`src/rtl/stack_pkg.sv`:
```
// -----------------------------------------------------------------------------
// stack_pkg -- shared definitions for the stack3 data/return stack.
//   delta_e       : stack move encoding (hold / push / pop / pop-2)
//   DEFAULT_FILL  : 16-bit pattern loaded into unused tail slots
//   clog2()       : constant-function ceil(log2(n)) for derived widths
// -----------------------------------------------------------------------------
package stack_pkg;

  typedef enum logic [1:0] {
    D_HOLD = 2'b00,
    D_PUSH = 2'b01,
    D_POP2 = 2'b10,
    D_POP  = 2'b11
  } delta_e;

  localparam logic [15:0] DEFAULT_FILL = 16'h55aa;

  // Returns the number of bits needed to index n distinct values.
  function automatic int clog2(input int n);
    int r;
    r = 0;
    while ((1 << r) < n) r++;
    return r;
  endfunction

endpackage

```
`src/rtl/stack3_if.sv`:
```
// -----------------------------------------------------------------------------
// stack3_if -- port bundle between a stack client and the stack3 block.
//   we, delta, wd, clr_err, peek_idx       : client -> stack
//   rd, nos, peek_data, depth, empty, full,
//   overflow, underflow                    : stack -> client
// Modports: master (client side), slave (stack side).
// -----------------------------------------------------------------------------
interface stack3_if
  import stack_pkg::*;
#(
  parameter int WIDTH = 16,
  parameter int DEPTH = 16
);
  localparam int CW = clog2(DEPTH + 1);
  localparam int IW = clog2(DEPTH);

  logic             we;
  logic [1:0]       delta;
  logic [WIDTH-1:0] wd;
  logic             clr_err;
  logic [IW-1:0]    peek_idx;

  logic [WIDTH-1:0] rd;
  logic [WIDTH-1:0] nos;
  logic [WIDTH-1:0] peek_data;
  logic [CW-1:0]    depth;
  logic             empty;
  logic             full;
  logic             overflow;
  logic             underflow;

  modport master (
    output we, delta, wd, clr_err, peek_idx,
    input  rd, nos, peek_data, depth, empty, full, overflow, underflow
  );

  modport slave (
    input  we, delta, wd, clr_err, peek_idx,
    output rd, nos, peek_data, depth, empty, full, overflow, underflow
  );

endinterface

```
`src/rtl/stack_depth_ctr.sv`:
```
// -----------------------------------------------------------------------------
// stack_depth_ctr -- occupancy counter and sticky error flags for a stack.
//   clk, rst       : clock, asynchronous active-high reset
//   delta_i        : stack move (hold / push / pop / pop-2)
//   clr_err_i      : synchronous clear of both sticky flags (set wins)
//   depth_o        : valid entries, 0..DEPTH, saturating both ways
//   empty_o/full_o : depth == 0 / depth == DEPTH
//   overflow_o     : sticky, push while full
//   underflow_o    : sticky, pop/pop-2 removed more than were valid
// -----------------------------------------------------------------------------
module stack_depth_ctr
  import stack_pkg::*;
#(
  parameter  int DEPTH = 16,
  localparam int CW    = clog2(DEPTH + 1)
) (
  input  logic          clk,
  input  logic          rst,
  input  delta_e        delta_i,
  input  logic          clr_err_i,
  output logic [CW-1:0] depth_o,
  output logic          empty_o,
  output logic          full_o,
  output logic          overflow_o,
  output logic          underflow_o
);

  // One extra bit so that a decrement below zero shows up as the MSB
  // (borrow) and an increment past DEPTH can be compared directly.
  localparam logic [CW:0] DEPTH_X = (CW + 1)'(DEPTH);
  localparam logic [CW:0] ONE_X   = (CW + 1)'(1);
  localparam logic [CW:0] TWO_X   = (CW + 1)'(2);

  logic [CW-1:0] depth_q, depth_d;
  logic          ovf_q, ovf_d;
  logic          udf_q, udf_d;
  logic [CW:0]   cur_x, nxt_x;
  logic          ovf_evt, udf_evt;

  // NOTE: every variable assigned in this block gets a default first, so no
  // path leaves it unassigned and no latch is inferred.
  always_comb begin
    cur_x   = {1'b0, depth_q};
    nxt_x   = cur_x;
    ovf_evt = 1'b0;
    udf_evt = 1'b0;
    case (delta_i)
      D_HOLD: ;
      D_PUSH: begin
        nxt_x = cur_x + ONE_X;
        if (nxt_x > DEPTH_X) begin
          nxt_x   = DEPTH_X;
          ovf_evt = 1'b1;
        end
      end
      D_POP: begin
        nxt_x = cur_x - ONE_X;
        if (nxt_x[CW]) begin
          nxt_x   = '0;
          udf_evt = 1'b1;
        end
      end
      D_POP2: begin
        nxt_x = cur_x - TWO_X;
        if (nxt_x[CW]) begin
          nxt_x   = '0;
          udf_evt = 1'b1;
        end
      end
    endcase
    depth_d = nxt_x[CW-1:0];
    // An error event in the same cycle as clr_err keeps the flag set.
    ovf_d   = ovf_evt | (ovf_q & ~clr_err_i);
    udf_d   = udf_evt | (udf_q & ~clr_err_i);
  end

  // NOTE: state registers use non-blocking assignments so every flop samples
  // the pre-edge values regardless of statement order.
  always_ff @(posedge clk or posedge rst) begin
    if (rst) begin
      depth_q <= '0;
      ovf_q   <= 1'b0;
      udf_q   <= 1'b0;
    end else begin
      depth_q <= depth_d;
      ovf_q   <= ovf_d;
      udf_q   <= udf_d;
    end
  end

  assign depth_o     = depth_q;
  assign empty_o     = (depth_q == '0);
  assign full_o      = (depth_q == DEPTH_X[CW-1:0]);
  assign overflow_o  = ovf_q;
  assign underflow_o = udf_q;

endmodule

```
`src/rtl/stack3.sv`:
```
// -----------------------------------------------------------------------------
// stack3 -- J1-style stack: cached top-of-stack register plus a shift-register
// tail of DEPTH-1 words, with pop-2, occupancy tracking and an indexed peek.
//   clk, rst : clock, asynchronous active-high reset
//   bus      : stack3_if.slave
//     we/wd      write wd over the (new) top this cycle
//     delta      00 hold, 01 push, 11 pop, 10 pop-2
//     clr_err    clear sticky overflow/underflow
//     rd/nos     head and tail[0]
//     peek_idx   0 = head, k = tail[k-1], out of range = FILL
//     depth/empty/full/overflow/underflow  from stack_depth_ctr
// -----------------------------------------------------------------------------
module stack3
  import stack_pkg::*;
#(
  parameter  int          WIDTH = 16,
  parameter  int          DEPTH = 16,
  parameter  logic [15:0] FILL  = DEFAULT_FILL,
  localparam int          CW    = clog2(DEPTH + 1),
  localparam int          IW    = clog2(DEPTH)
) (
  input logic     clk,
  input logic     rst,
  stack3_if.slave bus
);

  // The 16-bit pattern is repeated to cover WIDTH, then cut to WIDTH from
  // the LSB end, which handles both narrower and wider words.
  localparam int               FILL_REP = (WIDTH + 15) / 16;
  localparam logic [WIDTH-1:0] FILL_W   = WIDTH'({FILL_REP{FILL}});
  localparam int               TAIL_N   = DEPTH - 1;
  localparam int               PEEK_N   = 1 << IW;

  delta_e           op;
  logic [WIDTH-1:0] head_q, head_d;
  logic [WIDTH-1:0] tail_q [TAIL_N];
  logic [WIDTH-1:0] tail_d [TAIL_N];
  // Tail followed by two FILL words: pops read past the bottom into FILL,
  // which also covers pop-2 when the tail holds a single word.
  logic [WIDTH-1:0] ext    [TAIL_N + 2];
  logic [WIDTH-1:0] ent    [PEEK_N];

  assign op = delta_e'(bus.delta);

  always_comb begin
    for (int i = 0; i < TAIL_N; i++) ext[i] = tail_q[i];
    ext[TAIL_N]     = FILL_W;
    ext[TAIL_N + 1] = FILL_W;
  end

  always_comb begin
    tail_d = tail_q;
    head_d = head_q;
    case (op)
      D_HOLD: ;
      D_PUSH: begin
        tail_d[0] = head_q;
        for (int i = 1; i < TAIL_N; i++) tail_d[i] = tail_q[i-1];
      end
      D_POP: begin
        for (int i = 0; i < TAIL_N; i++) tail_d[i] = ext[i+1];
        head_d = ext[0];
      end
      D_POP2: begin
        for (int i = 0; i < TAIL_N; i++) tail_d[i] = ext[i+2];
        head_d = ext[1];
      end
    endcase
    // A write always lands on the post-move top (ALU result over the pop).
    if (bus.we) head_d = bus.wd;
  end

  // NOTE: the tail is a shift register whose reset contents are observable
  // (nos, peek, values popped into the head), so every word is reset to
  // FILL rather than left as an unreset memory.
  always_ff @(posedge clk or posedge rst) begin
    if (rst) begin
      head_q <= '0;
      for (int i = 0; i < TAIL_N; i++) tail_q[i] <= FILL_W;
    end else begin
      head_q <= head_d;
      tail_q <= tail_d;
    end
  end

  // Peek table padded to a power of two so any index reads a defined word.
  always_comb begin
    for (int i = 0; i < PEEK_N; i++) ent[i] = FILL_W;
    ent[0] = head_q;
    for (int i = 1; i < DEPTH; i++) ent[i] = tail_q[i-1];
  end

  assign bus.rd        = head_q;
  assign bus.nos       = tail_q[0];
  assign bus.peek_data = ent[bus.peek_idx];

  stack_depth_ctr #(
    .DEPTH (DEPTH)
  ) u_depth_ctr (
    .clk         (clk),
    .rst         (rst),
    .delta_i     (op),
    .clr_err_i   (bus.clr_err),
    .depth_o     (bus.depth),
    .empty_o     (bus.empty),
    .full_o      (bus.full),
    .overflow_o  (bus.overflow),
    .underflow_o (bus.underflow)
  );

endmodule

```
`src/flat_wrapper.sv`:
```
// flat-port wrapper written by rule: the top's interface ports become plain ports
module stack3_flat import stack_pkg::*;
#(
  parameter  int          WIDTH = 16,
  parameter  int          DEPTH = 16,
  parameter  logic [15:0] FILL  = DEFAULT_FILL,
  localparam int          CW    = clog2(DEPTH + 1),
  localparam int          IW    = clog2(DEPTH)
)
  (clk, rst, bus_we, bus_delta, bus_wd, bus_clr_err, bus_peek_idx, bus_rd, bus_nos, bus_peek_data, bus_depth, bus_empty, bus_full, bus_overflow, bus_underflow);
  stack3_if #(.WIDTH(WIDTH), .DEPTH(DEPTH)) bus_i ();
  input logic clk;
  input logic rst;
  input wire logic [$bits(bus_i.we)-1:0] bus_we;
  input wire logic [$bits(bus_i.delta)-1:0] bus_delta;
  input wire logic [$bits(bus_i.wd)-1:0] bus_wd;
  input wire logic [$bits(bus_i.clr_err)-1:0] bus_clr_err;
  input wire logic [$bits(bus_i.peek_idx)-1:0] bus_peek_idx;
  output wire logic [$bits(bus_i.rd)-1:0] bus_rd;
  output wire logic [$bits(bus_i.nos)-1:0] bus_nos;
  output wire logic [$bits(bus_i.peek_data)-1:0] bus_peek_data;
  output wire logic [$bits(bus_i.depth)-1:0] bus_depth;
  output wire logic [$bits(bus_i.empty)-1:0] bus_empty;
  output wire logic [$bits(bus_i.full)-1:0] bus_full;
  output wire logic [$bits(bus_i.overflow)-1:0] bus_overflow;
  output wire logic [$bits(bus_i.underflow)-1:0] bus_underflow;
  assign bus_i.we = bus_we;
  assign bus_i.delta = bus_delta;
  assign bus_i.wd = bus_wd;
  assign bus_i.clr_err = bus_clr_err;
  assign bus_i.peek_idx = bus_peek_idx;
  assign bus_rd = bus_i.rd;
  assign bus_nos = bus_i.nos;
  assign bus_peek_data = bus_i.peek_data;
  assign bus_depth = bus_i.depth;
  assign bus_empty = bus_i.empty;
  assign bus_full = bus_i.full;
  assign bus_overflow = bus_i.overflow;
  assign bus_underflow = bus_i.underflow;
  stack3 #(.WIDTH(WIDTH), .DEPTH(DEPTH), .FILL(FILL)) u_core (.clk(clk), .rst(rst), .bus(bus_i));
endmodule
```
`config.mk`:
```
export PLATFORM = ihp-sg13g2
export DESIGN_NAME = stack3_flat
export DESIGN_NICKNAME = d
export VERILOG_FILES = /design/src/rtl/stack_pkg.sv /design/src/rtl/stack3_if.sv /design/src/rtl/stack_depth_ctr.sv /design/src/rtl/stack3.sv /design/src/flat_wrapper.sv
export SDC_FILE = /design/constraint.sdc
export NUM_CORES = 1
export LEC_CHECK = 0
export BUFFER_PORTS_ARGS = -buffer_cell sg13g2_buf_1
export CAP_MARGIN = 30
export CORE_MARGIN = 25
export CORE_UTILIZATION = 36
export DETAILED_ROUTE_END_ITERATION = 12
export PLACE_DENSITY = 0.55
export SYNTH_ARGS = -nofsm -noshare
export SYNTH_HDL_FRONTEND = slang
export SYNTH_SLANG_ARGS = --single-unit
```
`constraint.sdc`:
```
create_clock -name clk -period 15.4 [get_ports clk]
set_clock_uncertainty 0.15 [all_clocks]
set_input_delay 3.08 -clock clk [delete_from_list [all_inputs] [get_ports clk]]
set_output_delay 3.08 -clock clk [all_outputs]
set_load 0.005 [all_outputs]
```
==> summary.md, run 1 <==
| Metric | Value |
|---|---|
| Run status | `completed` |
| Min-delay src | `u_core.u_depth_ctr.underflow_o` |
| Synthesized Nets | `1,241` |
| Synth Instances | `1,215` |
| Layout Nets | `1,407` |
| Hold path depth | `2` |
| PortBufs | `82` |
| CTS sink count | `263` |
| Post-synth top area share | `0.461` |
| I/O pin cnt | `83` |
| Largest net degree at the start of global routing | `9` |
| WL/cell | `36.4 um` |
| Avg Cell Area, Syn | `23.0 um^2` |
| Hpwl dp | `38.8 mm` |
| CP max FO | `8` |
| First-pass detailed-route iteration total | `6` |
| Hold_buf cts | `0` |
| Post-CTS setup buffer count | `0` |
| CTS tree | `done` |
| Worst relative slew slack | `0.850` |
| Die area | `0.108 mm^2` |
| Setup TNS | `0 ns` |
| Core Area | `0.0767 mm^2` |
| Vias in the first global route | `10,800` |
| Sequential cell area | `0.0129 mm^2` |
| Routed wire length | `50.5 mm` |
| R2R Path End | `u_core.u_depth_ctr.depth_o[3]` |
| Clock transition at path regs | `0.02 ns` |
| Die Wd | `329 um` |
| DRC | `0` |
| Hold Path Sink | `u_core.u_depth_ctr.underflow_o` |
| First-pass GRT wire length | `78.1 mm` |
| RD Place Congestion | `0.512` |
| R2r startpoint | `u_core.u_depth_ctr.depth_o[1]` |
| Tap cell count | `0` |
| Site Rows | `73` |
| Fin. Hold Viols | `0` |
| Post-CTS sizing | `0` |
| Critical path class | `primary input to output pin` |
| Hold Path Class | `flop to flop` |
| Yosys Warn Count | `1` |
| Initial Util | `0.365` |
| Initial antenna violation count | `0` |
| Min Tclk post-route | `8.69 ns` |
| Number of max-cap violations | `0` |
| Critical path arrival | `5.46 ns` |
| Fin cells | `1,387` |
| Overall routing resource usage | `0.0607` |
| Post-synthesis cell area | `0.0280 mm^2` |
| Area grow syn2layout | `6.31%` |
| Unrepaired setup endpoints after global routing | `false` |
| R2R depth | `6` |
| Unique masters post-synth | `29` |
| Synth area leaders | `dfrbpq_1 (46%), mux2_1 (26%), mux4_1 (8.7%)` |
| Flops & latches, synth | `263` |
| Fmax | `115 MHz` |
| CTS buffer count | `42` |
| Post-route antenna net violation count | `0` |
| Via count | `9,681` |
| Critical path origin | `bus_peek_idx[2]` |
| Required @ worst endpoint | `12.17 ns` |
| Share of cells above drive strength 1 | `0.0375` |
| Kind of end point of the critical path | `output pin` |
| DR vias/cell | `6.98` |
| Filler instances | `4,614` |
| H-tree depth | `3` |
| Max VDD drop | `0.991 mV` |
| # diodes | `0` |
| Final setup fails | `0` |
| Slew Limit Fails | `0` |
| Cell taking the most area after synthesis | `dfrbpq_1` |
| Placed Instances | `1,337` |
| Crit path launch type | `primary input` |
| Remaining Overflow, GRT | `0` |
| Deepest clock path buffer count | `3` |
| Pre-CTS setup slack | `6.69 ns` |
| Worst-margin pin slew | `0.377 ns` |
| Pwr dens | `61.2 mW/mm^2` |
| FF-to-FF setup slack | `14.16 ns` |
| Max-fanout violation count | `0` |
| Register area share after synthesis | `0.461` |
| Multi-input gate area | `0.0125 mm^2` |
| Final setup margin | `6.71 ns` |
| Period utilization | `0.564` |
| Clock Latency Late Sink | `0.27 ns` |
| Die Y | `329 um` |
| DR iter-0 viols | `372` |
| Root Buffer | `buf_16` |
| Pleak | `3120 nW` |
-- kinds of logic (layout without fill, tap and decap cells) --
family	after synthesis	in the layout	synth area share
flip-flops	263	263	0.461
buffers and inverters	178	350	0.0920
XOR/XNOR	1	1	0.000519
multiplexers	472	472	0.352
AND/OR/NAND/NOR	148	148	0.0421
AO/OA/AOI/OAI	153	153	0.0531
-- worst max-delay path by stage --
| stage | slack, ns | end |
|---|---|---|
| finish | 6.71 | bus_peek_data[11] |
| global route | 6.54 | bus_peek_data[11] |
| CTS | 6.68 | bus_peek_data[11] |
| detailed placement | 6.69 | bus_peek_data[11] |
| global placement | 6.75 | bus_peek_data[11] |
| floorplan | 7.52 | u_core.bus.nos[0] |
-- cells in the mapped netlist --
| master | n |
|---|---|
| inv_2 | 1 |
| buf_16 | 7 |
| buf_1 | 34 |
| nand4_1 | 1 |
| o21ai_1 | 56 |
| buf_8 | 55 |
| nand2b_1 | 2 |
| a221oi_1 | 1 |
| or4_1 | 1 |
| nand3_1 | 4 |
| inv_1 | 39 |
| xnor2_1 | 1 |
| or3_1 | 2 |
| nand2b_2 | 1 |
| nor4_1 | 3 |
| nand2_1 | 70 |
| nor2b_1 | 4 |
| and2_1 | 11 |
| a21oi_1 | 44 |
| inv_4 | 1 |
| mux2_1 | 408 |
| dfrbpq_1 | 263 |
| a22oi_1 | 52 |
| buf_4 | 20 |
| nor3_1 | 3 |
| or2_1 | 11 |
| nor2_1 | 35 |
| buf_2 | 21 |
| mux4_1 | 64 |
-- power by group --
group | switching [mW] | total, mW | internal [mW]
Combinational | 0.0807 | 0.163 | 0.0817
Clock | 0.217 | 0.682 | 0.462
Sequential | 0.0168 | 0.975 | 0.958
Total | 0.314 | 1.82 | 1.50
-- stage by stage --
stage / total power, mW / util / area (um^2) / hold slack (ns)
finish: 1.82 / 0.388 / 29700 / 0.140
global route: 1.87 / 0.388 / 29700 / 0.175
CTS: 1.83 / 0.388 / 29700 / 0.151
detailed placement: 1.15 / 0.359 / 27500 / 0.137
global placement: 1.15 / 0.359 / 27500 / 0.140
floorplan: 1.14 / - / 28000 / 0.124
-- critical path, stage by stage --
cell and delay (ns):
buf_1 0.18, buf_1 0.22, buf_1 0.23, buf_1 0.28, buf_1 0.26, buf_1 0.32, buf_1 0.27, mux4_1 0.28
a22oi_1 0.09, nand2_1 0.13, buf_1 0.11
-- routing by layer --
| layer | GRT usage | wire length, um |
|---|---|---|
| Metal5 | 0 | 0 |
| Metal3 | 0.0984 | 22300 |
| Metal4 | 0.000157 | 307 |
| Metal2 | 0.149 | 27800 |
-- cell type report --
| class | instances | share of cell area |
|---|---|---|
| flip-flops and latches | 263 | 0.433 |
| multi-input cells | 774 | 0.421 |
| clock buffers | 49 | 0.0747 |
| repair buffers | 259 | 0.0632 |
| inverters | 41 | 0.00775 |
| clock inverters | 1 | 0.000183 |
-- placed cells by master, fill, tap and decap left out, types with 2 or more instances in the layout --
cell	instances
mux4_1	64
buf_1	259
nor4_1	3
nand2b_1	2
nor2_1	35
nand2_1	70
mux2_1	408
buf_16	49
and2_1	11
or3_1	2
nand3_1	4
o21ai_1	56
dfrbpq_1	263
nor2b_1	4
a21oi_1	44
inv_1	40
a22oi_1	52
or2_1	11
nor3_1	3
-- state kept, by name (all words and copies together) (netlist names) --
signal                          flops
u_core.bus.nos                     16
u_core.u_depth_ctr.depth_o          5
u_core.ent                        224
u_core.u_depth_ctr.underflow_o      1
u_core.u_depth_ctr.overflow_o       1
u_core.bus.rd                      16
No activity file was read; power rests on OpenSTA's default activity.
==> inputs of run 2 (changes only) <==
--- a/config.mk
+++ b/config.mk
@@ -5,12 +5,13 @@
 export SDC_FILE = /design/constraint.sdc
 export NUM_CORES = 1
 export LEC_CHECK = 0
+export ABC_AREA = 1
 export BUFFER_PORTS_ARGS = -buffer_cell sg13g2_buf_1
 export CAP_MARGIN = 30
 export CORE_MARGIN = 25
 export CORE_UTILIZATION = 36
 export DETAILED_ROUTE_END_ITERATION = 12
-export PLACE_DENSITY = 0.55
+export PLACE_DENSITY = 0.57
 export SYNTH_ARGS = -nofsm -noshare
 export SYNTH_HDL_FRONTEND = slang
 export SYNTH_SLANG_ARGS = --single-unit
==> constraint.sdc (replaced) <==
create_clock -name clk -period 7.9 [get_ports clk]
set_clock_uncertainty 0.15 [all_clocks]
set_input_delay 1.58 -clock clk [delete_from_list [all_inputs] [get_ports clk]]
set_output_delay 1.58 -clock clk [all_outputs]
set_load 0.005 [all_outputs]
==> run 2 against run 1 <==
Against the previous run:
- clock power increased by 98%
- die area increased by 7.3%
- via count increased by 68%
- register-to-register slack got worse by 7.4 ns
- critical path depth increased by 2
==> summary.md, run 2 <==
| Metric | Value |
|---|---|
| Run status | `completed` |
| Final core occ | `0.391` |
| Unrepaired setup endpoints after global routing | `false` |
| Post-synth top area share | `0.424` |
| Die area | `0.116 mm^2` |
| Cell taking the most area after synthesis | `dfrbpq_1` |
| Slowest CP cell | `buf_1` |
| Initial Util | `0.365` |
| Pwr dens | `130 mW/mm^2` |
| Vias in the first global route | `16,100` |
| First-pass detailed-route iteration total | `4` |
| Overall routing resource usage | `0.0809` |
| Remaining Overflow, GRT | `0` |
| Hold_buf cts | `0` |
| First-pass GRT wire length | `113 mm` |
| CP cell instances | `buf_1, buf_1, buf_1, buf_1, buf_1, buf_1, buf_1, nand2_1, nand3_1, nand3_1, nand3_1, nand2_1, buf_1` |
| Setup TNS | `0 ns` |
| Post-CTS sizing | `0` |
| Site Rows | `76` |
| CTS buffer count | `42` |
| Hold_ws | `0.140 ns` |
| Area grow syn2layout | `7.25%` |
| Hpwl dp | `56.1 mm` |
| I/O pin cnt | `83` |
| Yosys Warn Count | `1` |
| Share of cells above drive strength 1 | `0.0271` |
| Via count | `16,300` |
| Critical path class | `primary input to output pin` |
| Clock transition at path regs | `0.03 ns` |
| H-tree depth | `3` |
| Crit-path most repeated cell | `buf_1` |
| Slew Limit Fails | `0` |
| CTS tree | `done` |
| Root Buffer | `buf_16` |
| WL/cell | `30.4 um` |
| DR vias/cell | `6.78` |
| Tap cell count | `0` |
| Number of flip-flops in the largest register | `224` |
| Layout Nets | `2,420` |
| CP top delay family | `buffers and inverters` |
| Clock Latency Late Sink | `0.27 ns` |
| Synthesized Nets | `2,271` |
| CP max FO | `8` |
| Kind of end point of the critical path | `output pin` |
| Ys flop type | `dfrbpq_1` |
| Commonest non-fill, non-tap cell in the layout | `nand2_1` |
| Register area share after synthesis | `0.424` |
| Pleak | `3320 nW` |
| Worst-margin pin slew | `0.631 ns` |
| Period utilization | `0.648` |
| Flops & latches, synth | `263` |
| Synth Instances | `2,245` |
| Required @ worst endpoint | `6.17 ns` |
| Post-route antenna net violation count | `0` |
| CP max stage delay | `0.20 ns` |
| Core Area | `0.0833 mm^2` |
| Routed wire length | `73.0 mm` |
| Worst path buffer plus inverter count | `8` |
| Critical path arrival | `3.39 ns` |
| Commonest cells post-synth | `nand2_1 (497), o21ai_1 (402), dfrbpq_1 (263)` |
| Filler instances | `5,352` |
| Worst relative slew slack | `0.748` |
| Avg Cell Area, Syn | `13.5 um^2` |
| DRC | `0` |
| Top-count cell post-synth | `nand2_1` |
| Final setup fails | `0` |
| PortBufs | `82` |
| Initial antenna violation count | `0` |
| Fmax | `195 MHz` |
| Post-synthesis cell area | `0.0304 mm^2` |
| Hold Path Class | `flop to flop` |
| Deepest clock path buffer count | `3` |
| CTS sink count | `263` |
| Max-fanout violation count | `0` |
| # diodes | `0` |
| Die Wd | `341 um` |
| Die Y | `341 um` |
| DR iter-0 viols | `1,165` |
| Leading cell types in the layout, fill and taps excluded | `nand2_1 (497), o21ai_1 (402), buf_1 (378), dfrbpq_1 (263), inv_1 (219)` |
| Min Tclk post-route | `5.12 ns` |
| Synth area leaders | `dfrbpq_1 (42%), o21ai_1 (12%), nand2_1 (12%)` |
| Max VDD drop | `2.85 mV` |
| Unique masters post-synth | `25` |
| RD Place Congestion | `0.495` |
| Crit path launch type | `primary input` |
| Number of max-cap violations | `0` |
| Fin. Hold Viols | `0` |
| Post-CTS setup buffer count | `0` |
| Largest net degree at the start of global routing | `9` |
run 2: cell types whose count changed after synthesis, sizes merged, moves of 64 or more:
cell,previous run,this run
nand2,70,498
mux2,408,34
o21ai,56,402
nand3,4,217
inv,41,225
buf,137,273
a221oi,1,85
a21oi,44,109
mux4,64,0
run 2: through the flow:
stage / worst slack (ns) / area (um^2) / power (mW) / std cells
global placement: 2.82 / 30400 / 2.88 / 2350
floorplan: 1.52 / 30400 / 2.74 / 2245
finish: 2.78 / 32600 / 4.22 / 2400
CTS: 2.76 / 32600 / 4.23 / 2400
detailed placement: 2.77 / 30400 / 2.88 / 2350
global route: 2.52 / 32600 / 4.39 / 2400
run 2: tightest hold or removal path, stage by stage, from the launching register on:
cell,delay [ns]
dfrbpq_1,0.17
nand2_1,0.04
o21ai_1,0.04
run 2: metal layers:
metal	wire [um]	track usage	vias to the layer above
Metal1	-	-	8101
Metal3	32500	0.132	532
Metal2	37400	0.196	7619
Metal4	3000	0.00185	11
Metal5	76	0	-
run 2: path summary, 6_finish.rpt:
check                           slack, ns                           start                              to  depth (start not counted)
worst max-delay path                 2.78                 bus_peek_idx[2]               bus_peek_data[13]                         13
worst min register to register       0.14  u_core.u_depth_ctr.underflow_o  u_core.u_depth_ctr.underflow_o                          2
min in group asynchronous            1.55                             rst                  u_core.ent[25]                          2
max in group asynchronous            4.76                             rst                  u_core.ent[72]                          7
worst max register to register       6.74   u_core.u_depth_ctr.depth_o[1]   u_core.u_depth_ctr.depth_o[2]                          7
worst min-delay path                 0.14  u_core.u_depth_ctr.underflow_o  u_core.u_depth_ctr.underflow_o                          2
run 2: kinds of logic after synthesis:
| family | synth area share |
|---|---|
| AND/OR/NAND/NOR | 0.197 |
| multiplexers | 0.0203 |
| buffers and inverters | 0.132 |
| AO/OA/AOI/OAI | 0.226 |
| flip-flops | 0.424 |
| XOR/XNOR | 0.000955 |
run 2: cell type report:
class | instances | area (um^2) | area share
clock buffer | 49 | 2220 | 0.0682
clock inverter | 1 | 5.44 | 0.000167
inverter | 225 | 1250 | 0.0383
multi-input combinational | 1484 | 13500 | 0.414
sequential | 263 | 12900 | 0.395
timing repair buffer | 378 | 2740 | 0.0842
run 2: power breakdown:
part           internal, mW  switching (mW)
clock network         0.902           0.443
registers              2.10           0.158
logic                 0.225           0.391
total                  3.23           0.992
==> inputs of run 3 (changes only) <==
==> constraint.sdc (replaced) <==
create_clock -name clk -period 4.5 [get_ports clk]
set_clock_uncertainty 0.15 [all_clocks]
set_input_delay 0.9 -clock clk [delete_from_list [all_inputs] [get_ports clk]]
set_output_delay 0.9 -clock clk [all_outputs]
set_load 0.005 [all_outputs]
==> run 3 against run 2 <==
Against the previous run:
- flip-flop and latch count stayed put
- cell area is 0.16% higher
- wire length is 0.25% higher
- utilization is 0.063 points higher
- first-iteration DRC count is 2.2% lower
- register-to-register slack worse by 3.4 ns
- highest routed layer is now Metal4
==> summary.md, run 3 (synthesis results as in run 2) <==
| Metric | Value |
|---|---|
| Run status | `completed` |
| Area grow syn2layout | `7.43%` |
| Crit-path most repeated cell | `buf_1` |
| Setup TNS | `0 ns` |
| R2r startpoint | `u_core.u_depth_ctr.depth_o[1]` |
| Hold path depth | `2` |
| Worst relative slew slack | `0.831` |
| DR vias/cell | `6.80` |
| Post-CTS setup buffer count | `0` |
| Commonest non-fill, non-tap cell in the layout | `nand2_1` |
| Critical path arrival | `2.43 ns` |
| Max VDD drop | `7.17 mV` |
| Slew Limit Fails | `0` |
| Hold_buf cts | `0` |
| WL/cell | `30.4 um` |
| H-tree depth | `3` |
| Multi-input gate area | `0.0135 mm^2` |
| Fmax | `287 MHz` |
| Required @ worst endpoint | `3.45 ns` |
| CP max stage delay | `0.24 ns` |
| Period utilization | `0.774` |
| Min Tclk post-route | `3.48 ns` |
| Hold Path Class | `flop to flop` |
| Internal Power | `5.67 mW` |
| Deepest clock path buffer count | `3` |
| First-pass GRT wire length | `113 mm` |
| R2R Path End | `u_core.u_depth_ctr.depth_o[2]` |
| Die area | `0.116 mm^2` |
| Min-delay src | `u_core.u_depth_ctr.underflow_o` |
| Die Y | `341 um` |
| Fin. Hold Viols | `0` |
| CP cell instances | `buf_1, buf_1, buf_1, buf_1, buf_1, nand2_1, nand3_1, nand3_1, nand2_1, nand2_1, nand2_1, buf_1` |
| Leading cell types in the layout, fill and taps excluded | `nand2_1 (497), o21ai_1 (402), buf_1 (380), dfrbpq_1 (263), inv_1 (218)` |
| Post-CTS sizing | `0` |
| Number of flip-flops in the largest register | `224` |
| Post-route antenna net violation count | `0` |
| Clock Latency Late Sink | `0.27 ns` |
| Critical path class | `primary input to output pin` |
| CTS sink count | `263` |
| Largest net degree at the start of global routing | `9` |
| # diodes | `0` |
| Overall routing resource usage | `0.0808` |
| First-pass detailed-route iteration total | `4` |
| Core Area | `0.0833 mm^2` |
| Via count | `16,400` |
| I/O pin cnt | `83` |
| CP max FO | `8` |
| R2R depth | `7` |
| Sequential cell area | `0.0129 mm^2` |
| Remaining Overflow, GRT | `0` |
| CTS buffer count | `42` |
| Tap cell count | `0` |
| Sw Pwr | `1.75 mW` |
| Initial Util | `0.365` |
| Part of the power in registers | `0.536` |
| Unrepaired setup endpoints after global routing | `false` |
| Site Rows | `76` |
| Hpwl dp | `56.7 mm` |
| Die Wd | `341 um` |
| Net Sw Frac | `0.235` |
| Hold Path Sink | `u_core.u_depth_ctr.underflow_o` |
| Hold_ws | `0.154 ns` |
| Final setup fails | `0` |
| Pwr dens | `227 mW/mm^2` |
| Pleak | `3310 nW` |
| Max-fanout violation count | `0` |
| PortBufs | `82` |
| DRC | `0` |
| Worst-margin pin slew | `0.423 ns` |
| Number of max-cap violations | `0` |
| Crit path launch type | `primary input` |
| CTS tree | `done` |
| Filler instances | `5,347` |
| FF-to-FF setup slack | `3.35 ns` |
| DR iter-0 viols | `1,139` |
| Layout Nets | `2,426` |
| Clk pwr share | `0.318` |
| Slowest CP cell | `buf_1` |
| Kind of end point of the critical path | `output pin` |
| Clock transition at path regs | `0.02 ns` |
| Share of cells above drive strength 1 | `0.0291` |
| Initial antenna violation count | `0` |
| RD Place Congestion | `0.473` |
| Routed wire length | `73.2 mm` |
| Vias in the first global route | `15,900` |
| Gate power share | `0.146` |
| Root Buffer | `buf_16` |
## run 3: cell types whose count changed in the layout (fill, tap and decap cells not counted), sizes merged
| cell | before | now |
|---|---|---|
| buf | 427 | 433 |
## run 3: worst max path at each step
stage / start / to / slack, ns / depth (start not counted)
2_1_floorplan: rst / u_core.bus.nos[0] / 1.0 / 1
3_3_place_gp: bus_peek_idx[2] / bus_peek_data[15] / 1.0 / 12
3_5_place_dp: bus_peek_idx[2] / bus_peek_data[15] / 0.98 / 12
4_1_cts: bus_peek_idx[2] / bus_peek_data[9] / 0.98 / 11
5_1_grt: bus_peek_idx[2] / bus_peek_data[15] / 0.80 / 12
6_report: bus_peek_idx[2] / bus_peek_data[15] / 1.02 / 12
## run 3: stage by stage
stage	instances	cell area [um^2]	util	power, mW	setup slack, ns
6_report	2406	32600	0.392	7.41	1.02
5_1_grt	2406	32600	0.392	7.71	0.795
4_1_cts	2406	32600	0.392	7.43	0.981
3_5_place_dp	2356	30400	0.365	5.08	0.980
3_3_place_gp	2356	30400	0.365	5.06	0.996
2_1_floorplan	2245	30400	-	4.78	0.995
## run 3: layer usage
metal | routed length [um] | global-route usage
Metal2 | 38700 | 0.206
Metal3 | 31600 | 0.125
Metal4 | 2970 | 0.000509
Metal5 | 0 | 0
## run 3: worst max-delay path, delay by kind of cell
family | cells | cell delay (ns)
simple gates | 6 | 0.40
buf+inv | 6 | 1.12
## run 3: final cells by class
class | count | area share
multi-input cells | 1484 | 0.413
repair buffers | 384 | 0.0856
inverters | 225 | 0.0383
clock buffers | 49 | 0.0681
flip-flops and latches | 263 | 0.395
clock inverters | 1 | 0.000167
## run 3: power by group through the flow
stage                     logic [mW]  clock network [mW]  registers (mW)
final                           1.08                2.36            3.97
after global routing            1.23                2.46            4.02
after CTS                       1.09                2.37            3.97
after detailed placement        1.08                   0            4.00
after global placement          1.07                   0            3.99
after floorplan                0.938                   0            3.85
